$ cat src/rtl/crc_byte_feeder.sv
// rtl/crc_byte_feeder.sv - word-to-byte serialiser and frame CRC capture for the CRC-16 engine
module crc_byte_feeder #(
  parameter int WORD_BYTES = 4,
  parameter bit MSB_FIRST  = 1'b0,
  parameter int CRC_LAT    = 2
) (
  input  logic                          clk,
  input  logic                          rst,
  input  logic                          in_valid,
  output logic                          in_ready,
  input  logic [8*WORD_BYTES-1:0]       in_data,
  input  logic                          in_last,
  input  logic [$clog2(WORD_BYTES):0]   in_nbytes,
  output logic [7:0]                    data,
  output logic                          data_valid,
  output logic                          frame_start,
  output logic                          frame_end,
  input  logic [15:0]                   crc_in,
  output logic [15:0]                   crc_out,
  output logic                          crc_out_valid,
  output logic                          busy
);

  localparam int W   = 8 * WORD_BYTES;
  localparam int NBW = $clog2(WORD_BYTES) + 1;

  typedef enum logic [1:0] {IDLE, SEND, NEXT, CRCWAIT} state_t;

  state_t           state_q, state_d;
  logic [W-1:0]     sr_q, sr_d;
  logic [NBW-1:0]   cnt_q, cnt_d;
  logic             last_q, last_d;
  logic [3:0]       wait_q, wait_d;
  logic [7:0]       data_q, data_d;
  logic             dv_q, dv_d;
  logic             fs_q, fs_d;
  logic             fe_q, fe_d;
  logic [15:0]      crc_q, crc_d;
  logic             cv_q, cv_d;
  logic             busy_q, busy_d;

  logic             accept;
  logic [NBW-1:0]   eff_n;
  logic [7:0]       first_byte;
  logic [W-1:0]     sr_load;
  logic [7:0]       next_byte;
  logic [W-1:0]     sr_shift;

  // cnt_q counts bytes still held in sr_q behind the byte currently on data;
  // the word boundary is therefore the cycle where cnt_q reaches zero
  assign in_ready = (state_q == IDLE) || (state_q == NEXT) ||
                    ((state_q == SEND) && (cnt_q == '0) && !last_q);
  assign accept   = in_valid && in_ready;

  // byte selection for a freshly loaded word and for the held remainder
  always_comb begin
    eff_n = NBW'(WORD_BYTES);
    if (in_last && (in_nbytes != '0) && (in_nbytes <= NBW'(WORD_BYTES)))
      eff_n = in_nbytes;
    first_byte = MSB_FIRST ? in_data[W-1 -: 8] : in_data[7:0];
    sr_load    = MSB_FIRST ? (in_data << 8) : (in_data >> 8);
    next_byte  = MSB_FIRST ? sr_q[W-1 -: 8] : sr_q[7:0];
    sr_shift   = MSB_FIRST ? (sr_q << 8) : (sr_q >> 8);
  end

  // next-state and registered-output computation
  always_comb begin
    state_d = state_q;
    sr_d    = sr_q;
    cnt_d   = cnt_q;
    last_d  = last_q;
    wait_d  = wait_q;
    data_d  = data_q;
    dv_d    = 1'b0;
    fs_d    = 1'b0;
    fe_d    = 1'b0;
    crc_d   = crc_q;
    cv_d    = 1'b0;

    case (state_q)
      SEND: begin
        if (cnt_q != '0) begin
          data_d = next_byte;
          sr_d   = sr_shift;
          cnt_d  = cnt_q - NBW'(1);
          dv_d   = 1'b1;
          fe_d   = last_q && (cnt_q == NBW'(1));
        end else if (last_q) begin
          state_d = CRCWAIT;
          wait_d  = 4'(CRC_LAT - 1);
        end else if (!accept) begin
          state_d = NEXT;
        end
      end
      CRCWAIT: begin
        if (wait_q == 4'd0) begin
          crc_d   = crc_in;
          cv_d    = 1'b1;
          state_d = IDLE;
        end else begin
          wait_d = wait_q - 4'd1;
        end
      end
      default: ;
    endcase

    // a new word always starts presenting its first byte on the following cycle
    if (accept) begin
      state_d = SEND;
      data_d  = first_byte;
      sr_d    = sr_load;
      cnt_d   = eff_n - NBW'(1);
      last_d  = in_last;
      dv_d    = 1'b1;
      fs_d    = (state_q == IDLE);
      fe_d    = in_last && (eff_n == NBW'(1));
    end

    busy_d = (state_d != IDLE);
  end

  // state and output registers; reset drops any partial frame
  always_ff @(posedge clk or posedge rst) begin
    if (rst) begin
      state_q <= IDLE;
      sr_q    <= '0;
      cnt_q   <= '0;
      last_q  <= 1'b0;
      wait_q  <= 4'd0;
      data_q  <= 8'd0;
      dv_q    <= 1'b0;
      fs_q    <= 1'b0;
      fe_q    <= 1'b0;
      crc_q   <= 16'd0;
      cv_q    <= 1'b0;
      busy_q  <= 1'b0;
    end else begin
      state_q <= state_d;
      sr_q    <= sr_d;
      cnt_q   <= cnt_d;
      last_q  <= last_d;
      wait_q  <= wait_d;
      data_q  <= data_d;
      dv_q    <= dv_d;
      fs_q    <= fs_d;
      fe_q    <= fe_d;
      crc_q   <= crc_d;
      cv_q    <= cv_d;
      busy_q  <= busy_d;
    end
  end

  assign data          = data_q;
  assign data_valid    = dv_q;
  assign frame_start   = fs_q;
  assign frame_end     = fe_q;
  assign crc_out       = crc_q;
  assign crc_out_valid = cv_q;
  assign busy          = busy_q;

endmodule

$ cat config.mk
export PLATFORM = asap7
export DESIGN_NAME = crc_byte_feeder
export DESIGN_NICKNAME = d
export VERILOG_FILES = /design/src/rtl/crc_byte_feeder.sv
export SDC_FILE = /design/constraint.sdc
export NUM_CORES = 1
export LEC_CHECK = 0
export ABC_AREA = 1
export BUFFER_PORTS_ARGS = -buffer_cell BUFx3_ASAP7_75t_R
export CAP_MARGIN = 0
export CORE_ASPECT_RATIO = 0.6
export CORE_MARGIN = 1
export CORE_UTILIZATION = 29
export CORNER = TC
export DETAILED_ROUTE_END_ITERATION = 10
export HOLD_SLACK_MARGIN = 10.0
export SLEW_MARGIN = 15
export SYNTH_ARGS = -nofsm -noshare
export SYNTH_HDL_FRONTEND = slang
export SYNTH_SLANG_ARGS = --single-unit
$ cat constraint.sdc
# times in ps, capacitances in fF
create_clock -name clk -period 620 [get_ports clk]
set_input_delay 62 -clock clk [delete_from_list [all_inputs] [get_ports clk]]
set_output_delay 62 -clock clk [all_outputs]
set_load 10 [all_outputs]
$ cat asap7_excerpts/config.mk
# Excerpt of asap7/config.mk
# A value set with ?= is a default, which the design's own settings replace.
export DONT_USE_CELLS          = *x1p*_ASAP7* *xp*_ASAP7*
export DONT_USE_CELLS          += SDF* ICG*
export IO_PLACER_H             ?= M4
export IO_PLACER_V             ?= M5
export PLACE_DENSITY ?= 0.60
export MIN_ROUTING_LAYER       ?= M2
export MIN_CLK_ROUTING_LAYER   ?= M4
export MAX_ROUTING_LAYER       ?= M7
$ cat asap7_excerpts/tech.lef
# Excerpt of asap7/lef/asap7_tech_1x_201209.lef
LAYER M1
  TYPE ROUTING ;
  DIRECTION VERTICAL ;
  PITCH 0.036 ;
  WIDTH 0.018 ;
END M1
LAYER M2
  TYPE ROUTING ;
  DIRECTION HORIZONTAL ;
  WIDTH 0.018 ;
  PITCH 0.045 0.036 ;
END M2
LAYER M3
  TYPE ROUTING ;
  DIRECTION VERTICAL ;
  PITCH 0.036 ;
  WIDTH 0.018 ;
END M3
LAYER M4
  TYPE ROUTING ;
  DIRECTION HORIZONTAL ;
  PITCH 0.048 ;
  WIDTH 0.024 ;
END M4
LAYER M5
  TYPE ROUTING ;
  DIRECTION VERTICAL ;
  PITCH 0.048 ;
  WIDTH 0.024 ;
END M5
LAYER M6
  TYPE ROUTING ;
  DIRECTION HORIZONTAL ;
  PITCH 0.064 ;
  WIDTH 0.032 ;
END M6
LAYER M7
  TYPE ROUTING ;
  DIRECTION VERTICAL ;
  PITCH 0.064 ;
  WIDTH 0.032 ;
  TYPE ROUTING ;
  DIRECTION VERTICAL ;
END M7
# Excerpt of asap7/lef/asap7sc7p5t_28_R_1x_220121a.lef
SITE asap7sc7p5t
  CLASS CORE ;
  SIZE 0.054 BY 0.270 ;
END asap7sc7p5t
$ cat asap7_excerpts/setRC.tcl
# Excerpt of asap7/setRC.tcl
# kohm/um and fF/um, for estimates until the routed wires are extracted.
set_layer_rc -layer M2 -resistance 4.62311E-02 -capacitance 1.84542E-01
set_layer_rc -layer M3 -resistance 3.63251E-02 -capacitance 1.53955E-01
set_layer_rc -layer M4 -resistance 2.03083E-02 -capacitance 1.89434E-01
set_layer_rc -layer M5 -resistance 1.93005E-02 -capacitance 1.71593E-01
set_layer_rc -layer M6 -resistance 1.18619E-02 -capacitance 1.76146E-01
set_layer_rc -layer M7 -resistance 1.25311E-02 -capacitance 1.47030E-01
set_wire_rc -signal -resistance 3.23151E-02 -capacitance 1.73323E-01
set_wire_rc -clock -resistance 5.13971E-02 -capacitance 1.44549E-01
$ cat asap7_excerpts/cells.lib
/* Excerpt of the cell library that the flow read, with its values unchanged. It holds, for a
   selection of cell families, the type with the most total area after synthesis of run 1. It also
   covers part of the worst setup path after synthesis of run 1. Delay tables are given for some
   arcs of that path, cut to the rows and columns near its slews and loads. Of an arc's conditions,
   only those that set its delay on the path are kept. Further tables are examples, with their first
   few index points only. All files have the units and conditions of the first. Everything else is
   left out. */
/* asap7/lib/NLDM/asap7sc7p5t_AO_RVT_TT_nldm_211120.lib.gz */
library (asap7sc7p5t_AO_RVT_TT_nldm_211120) {
  delay_model : table_lookup;
  capacitive_load_unit (1,ff);
  leakage_power_unit : "1pW";
  time_unit : "1ps";
  voltage_unit : "1V";
  nom_temperature : 25;
  nom_voltage : 0.7;
  operating_conditions (PVT_0P7V_25C) {
    process : 1;
    temperature : 25;
    voltage : 0.7;
  }
  cell (AOI21x1_ASAP7_75t_R) {
    area : 0.11664;
    leakage_power () {
      value : 126.959;
    }
    pin (Y) {
      direction : output;
      function : "(!A1 * !B) + (!A2 * !B)";
    }
    pin (A1) {
      direction : input;
      capacitance : 1.11252;
      rise_capacitance : 1.09883;
      fall_capacitance : 1.11252;
    }
    pin (A2) {
      direction : input;
      capacitance : 0.963289;
      rise_capacitance : 0.963289;
      fall_capacitance : 0.962465;
    }
    pin (B) {
      direction : input;
      capacitance : 1.13437;
      rise_capacitance : 1.13437;
      fall_capacitance : 1.1324;
    }
  }
}
/* asap7/lib/NLDM/asap7sc7p5t_INVBUF_RVT_TT_nldm_220122.lib.gz */
library (asap7sc7p5t_INVBUF_RVT_TT_nldm_211120) {
  lu_table_template (delay_template_7x7_x1) {
    variable_1 : input_net_transition;
    variable_2 : total_output_net_capacitance;
  }
  cell (BUFx6f_ASAP7_75t_R) {
    area : 0.1458;
    pin (Y) {
      direction : output;
      function : "A";
      timing () {
        related_pin : "A";
        timing_sense : positive_unate;
        timing_type : combinational;
        cell_rise (delay_template_7x7_x1) {
          index_1 ("20, 40, 80");
          index_2 ("2.88, 5.76, 11.52");
          values ( \
            "19.7255, 22.1322, 26.3731", \
            "24.7103, 27.1907, 31.4782", \
            "31.5073, 34.1041, 38.4662" \
          );
        }
      }
    }
    pin (A) {
      direction : input;
      capacitance : 1.20287;
      rise_capacitance : 1.20169;
      fall_capacitance : 1.20287;
    }
  }
  cell (INVx4_ASAP7_75t_R) {
    area : 0.08748;
    pin (Y) {
      direction : output;
      function : "!A";
      timing () {
        related_pin : "A";
        timing_sense : negative_unate;
        timing_type : combinational;
        cell_rise (delay_template_7x7_x1) {
          index_1 ("20, 40, 80");
          index_2 ("5.76, 11.52");
          values ( \
            "14.9496, 20.9625", \
            "20.2065, 28.0286", \
            "27.3178, 38.2356" \
          );
        }
      }
    }
    pin (A) {
      direction : input;
      capacitance : 2.33645;
      rise_capacitance : 2.3361;
      fall_capacitance : 2.33645;
    }
  }
}
/* asap7/lib/NLDM/asap7sc7p5t_OA_RVT_TT_nldm_211120.lib.gz */
library (asap7sc7p5t_OA_RVT_TT_nldm_211120) {
  lu_table_template (delay_template_7x7_x1) {
    variable_1 : input_net_transition;
    variable_2 : total_output_net_capacitance;
  }
  cell (OAI21x1_ASAP7_75t_R) {
    area : 0.11664;
    pin (Y) {
      direction : output;
      function : "(!A1 * !A2) + (!B)";
      timing () {
        related_pin : "B";
        timing_sense : negative_unate;
        timing_type : combinational;
        when : "(!A1 * A2)";
        cell_rise (delay_template_7x7_x1) {
          index_1 ("10, 20, 40");
          index_2 ("0.72, 1.44");
          values ( \
            "7.60253, 9.22537", \
            "10.0604, 12.2765", \
            "13.3827, 16.5399" \
          );
        }
      }
    }
    pin (A1) {
      direction : input;
      capacitance : 1.1124;
      rise_capacitance : 1.1124;
      fall_capacitance : 1.09705;
    }
    pin (A2) {
      direction : input;
      capacitance : 0.952497;
      rise_capacitance : 0.952497;
      fall_capacitance : 0.952422;
    }
    pin (B) {
      direction : input;
      capacitance : 1.25069;
      rise_capacitance : 1.24855;
      fall_capacitance : 1.25069;
    }
  }
}
/* asap7/lib/NLDM/asap7sc7p5t_SEQ_RVT_TT_nldm_220123.lib */
library (asap7sc7p5t_SEQ_RVT_TT_nldm_220123) {
  lu_table_template (delay_template_7x7) {
    variable_1 : input_net_transition;
    variable_2 : total_output_net_capacitance;
  }
  power_lut_template (passive_power_template_7x1) {
    variable_1 : input_transition_time;
  }
  cell (DFFASRHQNx1_ASAP7_75t_R) {
    area : 0.37908;
    leakage_power () {
      value : 288.555;
    }
    pin (QN) {
      direction : output;
      function : "IQN";
      timing () {
        related_pin : "CLK";
        timing_sense : non_unate;
        timing_type : rising_edge;
        cell_rise (delay_template_7x7) {
          index_1 ("5, 10");
          index_2 ("5.76, 11.52");
          values ( \
            "79.1087, 103.387", \
            "80.8384, 105.117" \
          );
        }
      }
    }
    pin (CLK) {
      direction : input;
      capacitance : 0.462899;
      rise_capacitance : 0.462899;
      fall_capacitance : 0.461096;
      internal_power () {
        when : "(!D * !RESETN * !SETN * !QN)";
        rise_power (passive_power_template_7x1) {
          index_1 ("5, 10, 20");
          values ( \
            "0.267014, 0.264108, 0.259228" \
          );
        }
      }
    }
    pin (D) {
      direction : input;
      capacitance : 0.561679;
      rise_capacitance : 0.561679;
      fall_capacitance : 0.558755;
    }
    pin (RESETN) {
      direction : input;
      capacitance : 0.73979;
      rise_capacitance : 0.73979;
      fall_capacitance : 0.737324;
    }
    pin (SETN) {
      direction : input;
      capacitance : 1.07945;
      rise_capacitance : 1.07724;
      fall_capacitance : 1.07945;
    }
    ff (IQN,IQNN) {
      clear : "!SETN";
      clocked_on : "CLK";
      next_state : "!D";
      preset : "!RESETN";
    }
  }
}
/* asap7/lib/NLDM/asap7sc7p5t_SIMPLE_RVT_TT_nldm_211120.lib.gz */
library (asap7sc7p5t_SIMPLE_RVT_TT_nldm_211120) {
  lu_table_template (delay_template_7x7_x1) {
    variable_1 : input_net_transition;
    variable_2 : total_output_net_capacitance;
  }
  power_lut_template (power_template_7x7_x1) {
    variable_1 : input_transition_time;
    variable_2 : total_output_net_capacitance;
  }
  cell (NAND2x1_ASAP7_75t_R) {
    area : 0.08748;
    leakage_power () {
      value : 91.2355;
    }
    pin (Y) {
      direction : output;
      function : "(!A) + (!B)";
      timing () {
        related_pin : "B";
        timing_sense : negative_unate;
        timing_type : combinational;
        cell_fall (delay_template_7x7_x1) {
          index_1 ("10, 20, 40");
          index_2 ("0.72, 1.44, 2.88");
          values ( \
            "8.14373, 10.2745, 14.4145", \
            "10.2158, 13.1088, 17.7457", \
            "12.9037, 16.8992, 23.1671" \
          );
        }
      }
      internal_power () {
        related_pin : "B";
        rise_power (power_template_7x7_x1) {
          index_1 ("5, 10");
          index_2 ("0.72, 1.44, 2.88");
          values ( \
            "0.193895, 0.201608, 0.207855", \
            "0.186267, 0.19231, 0.1993" \
          );
        }
      }
    }
    pin (A) {
      direction : input;
      capacitance : 0.990183;
      rise_capacitance : 0.990183;
      fall_capacitance : 0.953971;
    }
    pin (B) {
      direction : input;
      capacitance : 0.990331;
      rise_capacitance : 0.988843;
      fall_capacitance : 0.990331;
    }
  }
  cell (NAND3x2_ASAP7_75t_R) {
    area : 0.2916;
    pin (Y) {
      direction : output;
      function : "(!A) + (!B) + (!C)";
      timing () {
        related_pin : "A";
        timing_sense : negative_unate;
        timing_type : combinational;
        cell_fall (delay_template_7x7_x1) {
          index_1 ("40, 80");
          index_2 ("5.76, 11.52");
          values ( \
            "23.1942, 32.6091", \
            "29.3713, 41.9062" \
          );
        }
      }
    }
    pin (A) {
      direction : input;
      capacitance : 2.64384;
      rise_capacitance : 2.63564;
      fall_capacitance : 2.64384;
    }
    pin (B) {
      direction : input;
      capacitance : 2.58437;
      rise_capacitance : 2.58437;
      fall_capacitance : 2.48256;
    }
    pin (C) {
      direction : input;
      capacitance : 2.38467;
      rise_capacitance : 2.38467;
      fall_capacitance : 2.26772;
    }
  }
}
* The excerpt's cells in the synthesized netlist of run 1
** Cells by type
- DFFASRHQNx1 :: number 63, area 23.882 sq um
- NAND2x1 :: number 51, area 4.461 sq um
- AOI21x1 :: number 28, area 3.266 sq um
- OAI21x1 :: number 17, area 1.983 sq um
- BUFx6f :: number 3, area 0.437 sq um
- NAND3x2 :: number 1, area 0.292 sq um
- INVx4 :: number 1, area 0.087 sq um
- other types (18) :: number 171, area 13.049 sq um
- total :: number 335, area 47.458 sq um

* Cell delays on the worst setup path before layout of run 1
Ideal clock, no wire load.
** Start of the path
- Path type :: reg-to-reg
- Launch clock arrival :: 0.0 ps
** Arc by arc
- DFFASRHQNx1 :: timing arc CLK to QN, edges rise to rise, input transition 0.0 ps, fanout 5, output load 5.98 fF, cell delay 78.3 ps
- NAND3x2 :: timing arc A to Y, edges rise to fall, input transition 65.1 ps, fanout 10, output load 5.92 fF, cell delay 27.4 ps
- OAI21x1 :: timing arc A2 to Y, edges fall to rise, input transition 35.5 ps, fanout 5, output load 14.64 fF, cell delay 72.6 ps
- NAND2x2 :: timing arc B to Y, edges rise to fall, input transition 131.5 ps, fanout 4, output load 4.59 fF, cell delay 31.3 ps
- INVx4 :: timing arc A to Y, edges fall to rise, input transition 40.5 ps, fanout 10, output load 10.16 fF, cell delay 26.3 ps
- BUFx6f :: timing arc A to Y, edges rise to rise, input transition 31.3 ps, fanout 10, output load 9.43 fF, cell delay 27.7 ps
- NAND2x1 :: timing arc B to Y, edges rise to fall, input transition 18.6 ps, fanout 1, output load 1.25 fF, cell delay 12.0 ps
- OAI21x1 :: timing arc B to Y, edges fall to rise, input transition 13.8 ps, fanout 1, output load 0.56 fF, cell delay 8.1 ps
** At the end point
- Data arrival time :: 283.8 ps
- Required time :: 592.4 ps
- Path slack :: 308.6 ps

==> qor.csv, run 1 <==
metric,value,unit
clock_latency,61,ps
power_per_cell_area,12600,nW/µm²
wire_per_inst,1.78,µm
finalCriticalPeriod,392,ps
htreeDepth,3,
clock_skew,4.31,ps
syn_area_per_cell,0.142,µm²
final.fill_count,795,
critPathBufInv,4,
synthTopCellsByArea,"DFFASRHQNx1 50%, NAND2x1 9.4%, AOI21x1 6.9%",
status,completed,
yosys.area.top_type,DFFASRHQNx1,
cts.reportedPaths.clkPinSlew,22,ps
fp.dieH,11.9,µm
initial_utilization,29.6,%
yosys_most_used_dff,DFFASRHQNx1,
crit_path_end,sr_q[16]$_DFFE_PP0P_,
syn_inst,335,
vias,3344,
period_share,63.3,%
ys_async_sr_fraction,100,%
busiest_layer,M2,
port_buffers,84,
drive_above_1_share,25.5,%
wl,986,µm
setup_viol,0,
fp.dieW,18.5,µm
synth.yosys.seq_area_share,50.3,%
tightest_slew,194,ps
utilization,37.6,%
cp-start-kind,flop,
final_antenna_net_count,0,
m2_usage,13.9,%
cp_top_family,buffers and inverters,
ys_warn_count,1,
drc,0,
grt_max_degree,64,
maxCapViolCount,0,
dieArea,220,µm²
synth_most_common_cell,DFFASRHQNx1,
irDropWorstVdd,3970,µV
cts.path.max_buffers,2,
worstSetupPathType,reg2reg,
rsz0062_at_grt,no,
dp_hpwl,723,µm
synth_cell_type_count,25,
critPathSlowestCell,DFFASRHQNx1,
synth_seq_cells,63,
gr-total-overflow,0,
area_growth,26.7,%
synth_common_cells,"63 x DFFASRHQNx1, 51 x NAND2x1, 50 x INVx1",
cts_root_buffer,BUFx4,
reg2reg_depth,8,
diodes,0,
crit_start,state_q[1]$_DFF_PP0_,
hold_path_class,in2reg,
placementRows,36,
required,663,ps
cts_setup_buffers,0,
path_max_fanout,13,
grt_pass1_vias,3330,
setup_tns,0,ps
grt_pass1_wl,1610,µm
cts_hold_buf,0,
ctsResizeCount,0,
first_pass_iters,4,
max_clock_freq,2.55,GHz
synth_top_area_share,50.3,%
cp.depth,8,
syn_area,47.5,µm²
cts_tree,built,
r2r_end,sr_q[16]$_DFFE_PP0P_,
slew_violations,0,
gp_congestion,0.546,
numCtsBuffers,9,
cts_sinks,63,
use_m3,9.83,%
slew_headroom,39.4,%
core_area,160,µm²
rr_startpoint,state_q[1]$_DFF_PP0_,
drt_iter0_drc,54,
fin_nets,534,
crit_chain,INVx1 > NOR2x1 > INVx1 > NOR2x1 > AOI21x1 > BUFx3 > INVx2 > OAI21x1,
power_leakage,39.1,nW
crit_path_end_kind,flop,
io_pins,85,
crit_arrival,435,ps
viasPerCell,6.03,
hold_violations,0,
cpPeakStageDelay,76,ps
reg2reg_slack,228,ps
grt_use_total,5.74,%
use_m4,2.32,%
## per-stage QoR
step	hold slack [ps]	instances	setup WS (ps)	area [µm²]	power, mW
detailed placement	57.0	540	225	58.4	0.674
global route	12.9	555	207	60.1	0.790
floorplan	53.1	397	309	50.2	0.606
CTS	14.7	555	227	60.1	0.764
finish	15.0	555	228	60.1	0.759
global placement	55.1	540	236	58.4	0.671
## metal layers
layer	up-vias	share of wire, %	wire length [µm]
M1	1275	-	-
M2	1852	45	442
M3	155	41	406
M4	62	7.5	74
M5	0	6.3	62
M6	0	0	0
M7	-	0	0
## tightest hold or removal path: stages
cell,delay [ps]
BUFx3,14
AOI21x1,10
NAND2x1,8
## cell families (layout without fill, tap and decap cells)
group                     count (synthesis)  in the layout  synth area share (%)
xor gates and xnor gates                  1              1                 0.338
DFF                                      63             63                  50.3
buffers and inverters                    68            154                  8.02
and+or+nand+nor                         117            117                  22.3
AOI/OAI and AO/OA                        85             85                  18.9
other                                     1             63                0.0922
## flip-flops by register name, summed over array words and instances, names as in the netlist
signal and flops:
crc_out_valid 1, state_q 2, crc_out 16, data_valid 1
data 8, sr_q 24, frame_start 1, frame_end 1
last_q 1, cnt_q 3, busy 1, wait_q 4
## area by class of cell
cell class | count | area [µm²] | share of cell area, %
tap | 72 | 2.10 | 3.49
inverter | 53 | 2.41 | 4.00
clock inverter | 2 | 0.146 | 0.243
sequential | 63 | 23.9 | 39.7
tie | 63 | 2.76 | 4.58
clock buffer | 13 | 1.57 | 2.62
timing repair buffer | 86 | 7.52 | 12.5
multi-input combinational | 203 | 19.7 | 32.8
## how the worst min path moves through the flow
stage                     startpoint                     to  slack, ps  depth (start not counted)
2_1_floorplan  wait_q[3]$_DFFE_PP0P_  wait_q[3]$_DFFE_PP0P_         53                          1
3_3_place_gp   wait_q[3]$_DFFE_PP0P_  wait_q[3]$_DFFE_PP0P_         55                          1
3_5_place_dp   wait_q[3]$_DFFE_PP0P_  wait_q[3]$_DFFE_PP0P_         57                          1
4_1_cts                   in_data[1]    data[1]$_DFFE_PP0P_         15                          3
5_1_grt                   in_data[1]    data[1]$_DFFE_PP0P_         13                          3
6_report                  in_data[7]    data[7]$_DFFE_PP0P_         15                          3
## power breakdown
group	switching [mW]	internal (mW)
registers	0.0366	0.194
clock network	0.0428	0.0476
logic	0.293	0.145
## layout by cell type, fill, tap and decap left out, types with 2 or more instances in the layout
| master | synthesis | routed |
|---|---|---|
| NAND2x1 | 51 | 51 |
| INVx1 | 50 | 49 |
| NOR2x1 | 36 | 36 |
| TIEHIx1 | 1 | 63 |
| INVx3 | 0 | 2 |
| AND2x2 | 3 | 3 |
| BUFx3 | 4 | 86 |
| OA21x2 | 11 | 11 |
| INVx2 | 2 | 3 |
| AND3x1 | 20 | 20 |
| AO21x1 | 28 | 28 |
| OAI21x1 | 17 | 17 |
| BUFx10 | 0 | 2 |
| AND4x1 | 2 | 2 |
| BUFx4 | 0 | 9 |
| DFFASRHQNx1 | 63 | 63 |
| AOI21x1 | 28 | 28 |
Power figures use the tool's default switching activity.
==> inputs of run 2 (changes only) <==
Clock period 620 ps to 407 ps, I/O delays scaled along.
==> run 2 against run 1 <==
Compared with the run above: global-route usage shrank 0.072 points; combinational power up 57%; fmax grew 14%; flip-flop and latch count is the same; clock power up 56%; worst hold slack got worse by 3.7 ps; first-iteration DRC count is 35% higher; design area up 8.6%; critical endpoint is now cnt_q[2]$_DFFE_PP0P_.
==> qor.csv, run 2 (synthesis gave the netlist of run 1 again) <==
metric,value,unit,change
clock_skew,4.65,ps,+0.340 ps
cp.depth,7,,-1
placementRows,36,,unchanged
utilization,40.8,%,+3.2 points
critPathBufInv,2,,-2
instances_no_fill,625,,+13%
cp_top_family,simple AND/OR/NAND/NOR gates,,
tightest_slew,197,ps,+3.27 ps
finalCriticalPeriod,344,ps,-48.4 ps
irDropWorstVdd,5640,µV,+42%
setup_tns,0,ps,unchanged
final_antenna_net_count,0,,unchanged
maxCapViolCount,0,,unchanged
grt_max_degree,64,,unchanged
gp_congestion,0.550,,+0.66%
worstSetupPathType,reg2reg,,
htreeDepth,3,,unchanged
multi_input_area,19.7,µm²,unchanged
cts_setup_buffers,0,,unchanged
reg2reg_depth,7,,-1
placement.setup.worst_slack,69.5,ps,-155 ps
status,completed,,
critPathSlowestCell,DFFASRHQNx1,,
setup_viol,0,,unchanged
slew_headroom,38.4,%,-1.0 points
dp_hpwl,719,µm,-0.62%
layout_common_cells,"89 x BUFx3, 67 x BUFx2, 63 x DFFASRHQNx1, 63 x TIEHIx1, 51 x NAND2x1",,
whs_path_depth,4,,+1
cpPeakStageDelay,88,ps,+12 ps
grt_pass1_wl,1630,µm,+1.2%
largest_register_ffs,24,,unchanged
path_max_fanout,28,,+15
drt_iter0_drc,73,,+35%
slew_violations,0,,unchanged
drc,0,,unchanged
drive_above_1_share,34.9,%,+9.4 points
register_area,23.9,µm²,unchanged
rsz0062_at_grt,no,,
io_pins,85,,unchanged
r2r_end,cnt_q[2]$_DFFE_PP0P_,,
hold_violations,0,,unchanged
numCtsBuffers,9,,unchanged
grt_use_total,5.66,%,-0.072 points
fp.dieW,18.5,µm,unchanged
diodes,0,,unchanged
first_pass_iters,2,,-2
crit_path_end_kind,flop,,
required,450,ps,-212 ps
cts.path.max_buffers,2,,unchanged
cts.reportedPaths.clkPinSlew,23,ps,about the same
power_leakage,44.2,nW,+13%
gr-total-overflow,0,,unchanged
fp.dieH,11.9,µm,unchanged
cts_tree,built,,
dieArea,220,µm²,unchanged
rr_startpoint,cnt_q[0]$_DFFE_PP0P_,,
power_per_cell_area,18100,nW/µm²,+43%
initial_utilization,29.6,%,unchanged
wire_per_inst,1.60,µm,-10%
clock_latency,62,ps,about the same
final.fill_count,814,,+2.4%
crit_start,cnt_q[0]$_DFFE_PP0P_,,
grt_pass1_vias,3533,,+6.1%
wl,999,µm,+1.3%
core_area,160,µm²,unchanged
crit_path_end,cnt_q[2]$_DFFE_PP0P_,,
cp-start-kind,flop,,
power,1.18,mW,+56%
crit_arrival,387,ps,-48 ps
cts_sinks,63,,unchanged
area_growth,37.6,%,
ctsResizeCount,0,,unchanged
max_clock_freq,2.91,GHz,+14%
top_register,sr_q,,
placed_cells,544,,+0.74%
port_buffers,84,,unchanged
crit_chain,NAND3x2 > OAI21x1 > NAND2x2 > INVx4 > NOR2x1 > NAND2x1 > INVx1,,
reg2reg_slack,63,ps,-165 ps
cts_root_buffer,BUFx4,,
final_common_cell,BUFx3,,
vias,3593,,+7.4%
period_share,84.5,%,+21 points
viasPerCell,5.75,,-4.6%
fin_nets,603,,+13%
layout_setup_ws,63.1,ps,-165 ps
hold_path_class,in2reg,,
==> run 2: cell count changes in the layout (fill, tap and decap cells not counted) <==
cell    previous run  this run
BUFx2              1        67
BUFx3             86        89
BUFx6f             0         1
BUFx8              1         0
INVx3              2         1
INVx5              0         1
INVx6              0         1
==> run 2: power breakdown <==
part | internal, mW | leakage (nW) | switching (mW)
clock network | 0.0692 | 2.18 | 0.0716
logic | 0.237 | 31.4 | 0.450
registers | 0.296 | 10.6 | 0.0566
total | 0.602 | 44.2 | 0.578
==> run 2: worst reg2reg max path: cells and delay by family, from the launching register on <==
family,cells,stage delay (ps)
and+or+nand+nor,4,134
buffers and inverters,2,70
DFF,1,88
AOI/OAI and AO/OA,1,34
==> run 2: how the worst min path moves through the flow <==
| stage | start | end | slack [ps] |
|---|---|---|---|
| finish | in_data[16] | sr_q[8]$_DFFE_PP0P_ | 11 |
| global route | in_nbytes[0] | cnt_q[0]$_DFFE_PP0P_ | 10 |
| CTS | in_data[7] | data[7]$_DFFE_PP0P_ | 10 |
| detailed placement | wait_q[3]$_DFFE_PP0P_ | wait_q[3]$_DFFE_PP0P_ | 56 |
| global placement | wait_q[3]$_DFFE_PP0P_ | wait_q[3]$_DFFE_PP0P_ | 55 |
| floorplan | in_valid | frame_start$_DFF_PP0_ | 44 |
==> run 2: repair_timing <==
action                     in CTS  in global routing
hold endpoints to repair       52                  6
hold buffers                   59                  6
setup endpoints to repair       0                  0
==> run 2: final cells by class <==
| type | count | share of cell area [%] |
|---|---|---|
| inverters | 53 | 3.68 |
| clock buffers | 13 | 2.25 |
| multi-input cells | 203 | 30.2 |
| tie cells | 63 | 4.22 |
| flip-flops and latches | 63 | 36.6 |
| clock inverters | 3 | 0.447 |
| well taps | 72 | 3.22 |
| repair buffers | 155 | 19.4 |
==> run 2: stage by stage <==
stage,instance area [µm²],hold WS (ps)
2_1_floorplan,50.2,43.7
4_1_cts,64.9,10.1
5_1_grt,65.3,10.0
3_3_place_gp,58.8,55.3
3_5_place_dp,58.8,55.6
6_report,65.3,11.2
==> run 2: metal layers <==
metal | GRT usage, % | part of all wire (%) | routed length (µm) | vias to the layer above
M1 | - | - | - | 1414
M7 | 0 | 0 | 0 | -
M5 | 1.89 | 5.2 | 52 | 0
M2 | 13.6 | 44 | 436 | 1944
M6 | 0 | 0 | 0 | 0
M4 | 2.28 | 8.0 | 80 | 64
M3 | 10.1 | 43 | 429 | 171
==> inputs of run 3 (changes only) <==
Clock period 407 ps to 350 ps, I/O delays scaled along.
==> run 3 against run 2 <==
Compared with the run above: wire length up 3.5%; non-clock buffer count up 22; clock skew is 0.085 ps higher; sequential power is 17% higher; register-to-register slack got worse by 22 ps; clock power is 21% higher; fmax rose by 11%; die area did not move; power up 17%.
==> qor.csv, run 3 (synthesis gave the netlist of run 1 again) <==
metric,value,unit,change
final_common_cell,BUFx3,,
wl_m3,456,µm,+6.3%
crit_path_end_kind,flop,,
clockPowerShare,12.3,%,+0.4 points
drc,0,,unchanged
fin_area,67.0,µm²,+2.6%
first_pass_iters,2,,unchanged
power_leakage,46.0,nW,+4.1%
switchingPower,669,µW,+16%
final_antenna_net_count,0,,unchanged
top_register,sr_q,,
wl_m2,446,µm,+2.3%
power,1.38,mW,+17%
port_buffers,84,,unchanged
hold_path_class,in2async,,
fin_nets,625,,+3.6%
power.share.switching,48.4,%,-0.61 points
period_share,88.4,%,+3.9 points
clock_skew,4.73,ps,+0.0847 ps
finalCriticalPeriod,309,ps,-34.5 ps
grt_pass1_vias,3721,,+5.3%
layout_common_cells,"90 x BUFx3, 87 x BUFx2, 63 x DFFASRHQNx1, 63 x TIEHIx1, 51 x NAND2x1",,
vias,3676,,+2.3%
dieArea,220,µm²,unchanged
setup_tns,0,ps,unchanged
viasPerCell,5.69,,-1.0%
clock_latency,62,ps,about the same
fp.dieH,11.9,µm,unchanged
io_pins,85,,unchanged
area_growth,41.2,%,
gp_congestion,0.538,,-2.1%
tightest_slew,140,ps,-57.2 ps
worstSetupPathType,reg2reg,,
dpl_cell_area,58.9,µm²,+0.15%
hold_violations,0,,unchanged
use_m3,11.2,%,+1.0 points
power_per_cell_area,20600,nW/µm²,+14%
cts.path.max_buffers,2,,unchanged
grt_use_total,6.08,%,+0.41 points
core_area,160,µm²,unchanged
use_m4,2.09,%,-0.19 points
drive_above_1_share,37.3,%,+2.4 points
crit_chain,INVx1 > NOR2x1 > INVx1 > NOR2x1 > INVx2 > NOR2x1 > AOI21x1 > NAND2x1,,
reg2reg_slack,41,ps,-22 ps
rr_startpoint,state_q[1]$_DFF_PP0_,,
dr_wl_m4,69,µm,-14%
gr-total-overflow,0,,unchanged
dp_hpwl,737,µm,+2.5%
htreeDepth,3,,unchanged
critPathSlowestCell,DFFASRHQNx1,,
required,405,ps,-45 ps
cpPeakStageDelay,78,ps,-10 ps
wire_per_inst,1.60,µm,+0.14%
path_max_fanout,24,,-14%
wl,1030,µm,+3.5%
setup_viol,0,,unchanged
crit_arrival,365,ps,-23 ps
r2r_end,data[5]$_DFFE_PP0P_,,
grt_max_degree,34,,-47%
irDropWorstVdd,8230,µV,+46%
cts.reportedPaths.clkPinSlew,23,ps,about the same
p_int,715,µW,+19%
initial_utilization,29.6,%,unchanged
placementRows,36,,unchanged
status,completed,,
slew_violations,0,,unchanged
diodes,0,,unchanged
cpMostUsedCell,NOR2x1,,
cts_root_buffer,BUFx4,,
fp.dieW,18.5,µm,unchanged
cp-start-kind,flop,,
drt_iter0_drc,42,,-42%
cts_sinks,63,,unchanged
placement.setup.worst_slack,42.4,ps,-27.1 ps
cts_tree,built,,
final.fill_count,819,,+0.61%
largest_register_ffs,24,,unchanged
p_comb_share,58.0,%,-0.2 points
maxCapViolCount,0,,unchanged
pwr-share-seq,29.7,%,-0.2 points
reg2reg_depth,8,,+1
slew_headroom,56.3,%,+18 points
busiest_layer,M2,,
crit_start,state_q[1]$_DFF_PP0_,,
grt_pass1_wl,1730,µm,+5.8%
layout_setup_ws,40.6,ps,-22.5 ps
m2_usage,14.3,%,+0.74 points
max_clock_freq,3.23,GHz,+11%
rsz0062_at_grt,no,,
numCtsBuffers,9,,unchanged
-- run 3: power by group through the flow --
| stage | clock network [mW] | registers (mW) | logic (mW) |
|---|---|---|---|
| detailed placement | 0 | 0.416 | 0.789 |
| floorplan | 0 | 0.403 | 0.671 |
| finish | 0.170 | 0.411 | 0.803 |
| global placement | 0 | 0.416 | 0.783 |
| CTS | 0.173 | 0.410 | 0.807 |
| global route | 0.180 | 0.418 | 0.842 |
-- run 3: worst max path at each step --
stage	endpoint	slack, ps	cells after the start
floorplan	sr_q[16]$_DFFE_PP0P_	39	7
detailed placement	sr_q[1]$_DFFE_PP0P_	42	6
global placement	sr_q[1]$_DFFE_PP0P_	47	6
global route	data[5]$_DFFE_PP0P_	21	8
finish	data[5]$_DFFE_PP0P_	41	8
CTS	data[5]$_DFFE_PP0P_	42	8
-- run 3: worst max-delay path: cells and delay by family, from the launching register on --
family	cells	cell delay [ps]
flip-flops	1	78
AO/OA/AOI/OAI	1	20
AND/OR/NAND/NOR	4	87
buffers and inverters	3	110
-- run 3: per-layer routing --
metal	vias up	share of wire, %
M7	-	0
M1	1457	-
M3	160	44
M4	62	6.7
M2	1997	43
M5	0	6.0
M6	0	0
-- run 3: area by class of cell --
class | instances | area, µm² | area share [%]
Timing Repair Buffer | 177 | 14.3 | 21.3
Clock buffer | 14 | 1.75 | 2.61
Tie cell | 63 | 2.76 | 4.11
Inverter | 53 | 2.41 | 3.59
Tap cell | 72 | 2.10 | 3.13
Sequential cell | 63 | 23.9 | 35.6
Clock inverter | 1 | 0.102 | 0.152
Multi-Input combinational cell | 203 | 19.7 | 29.4
-- run 3: per-stage QoR --
step / cells / util, % / hold slack [ps]
floorplan: 397 / - / 38.0
global placement: 545 / 36.8 / 55.6
detailed placement: 545 / 36.8 / 55.7
CTS: 645 / 41.8 / 10.2
global route: 646 / 41.9 / 11.8
finish: 646 / 41.9 / 14.1
-- run 3: repair_timing --
action | CTS | global route
gates resized for setup | 0 | 0
setup buffers | 0 | 0
endpoints found under the setup margin | 0 | 0
endpoints found under the hold margin | 82 | 1
hold buffers | 85 | 1
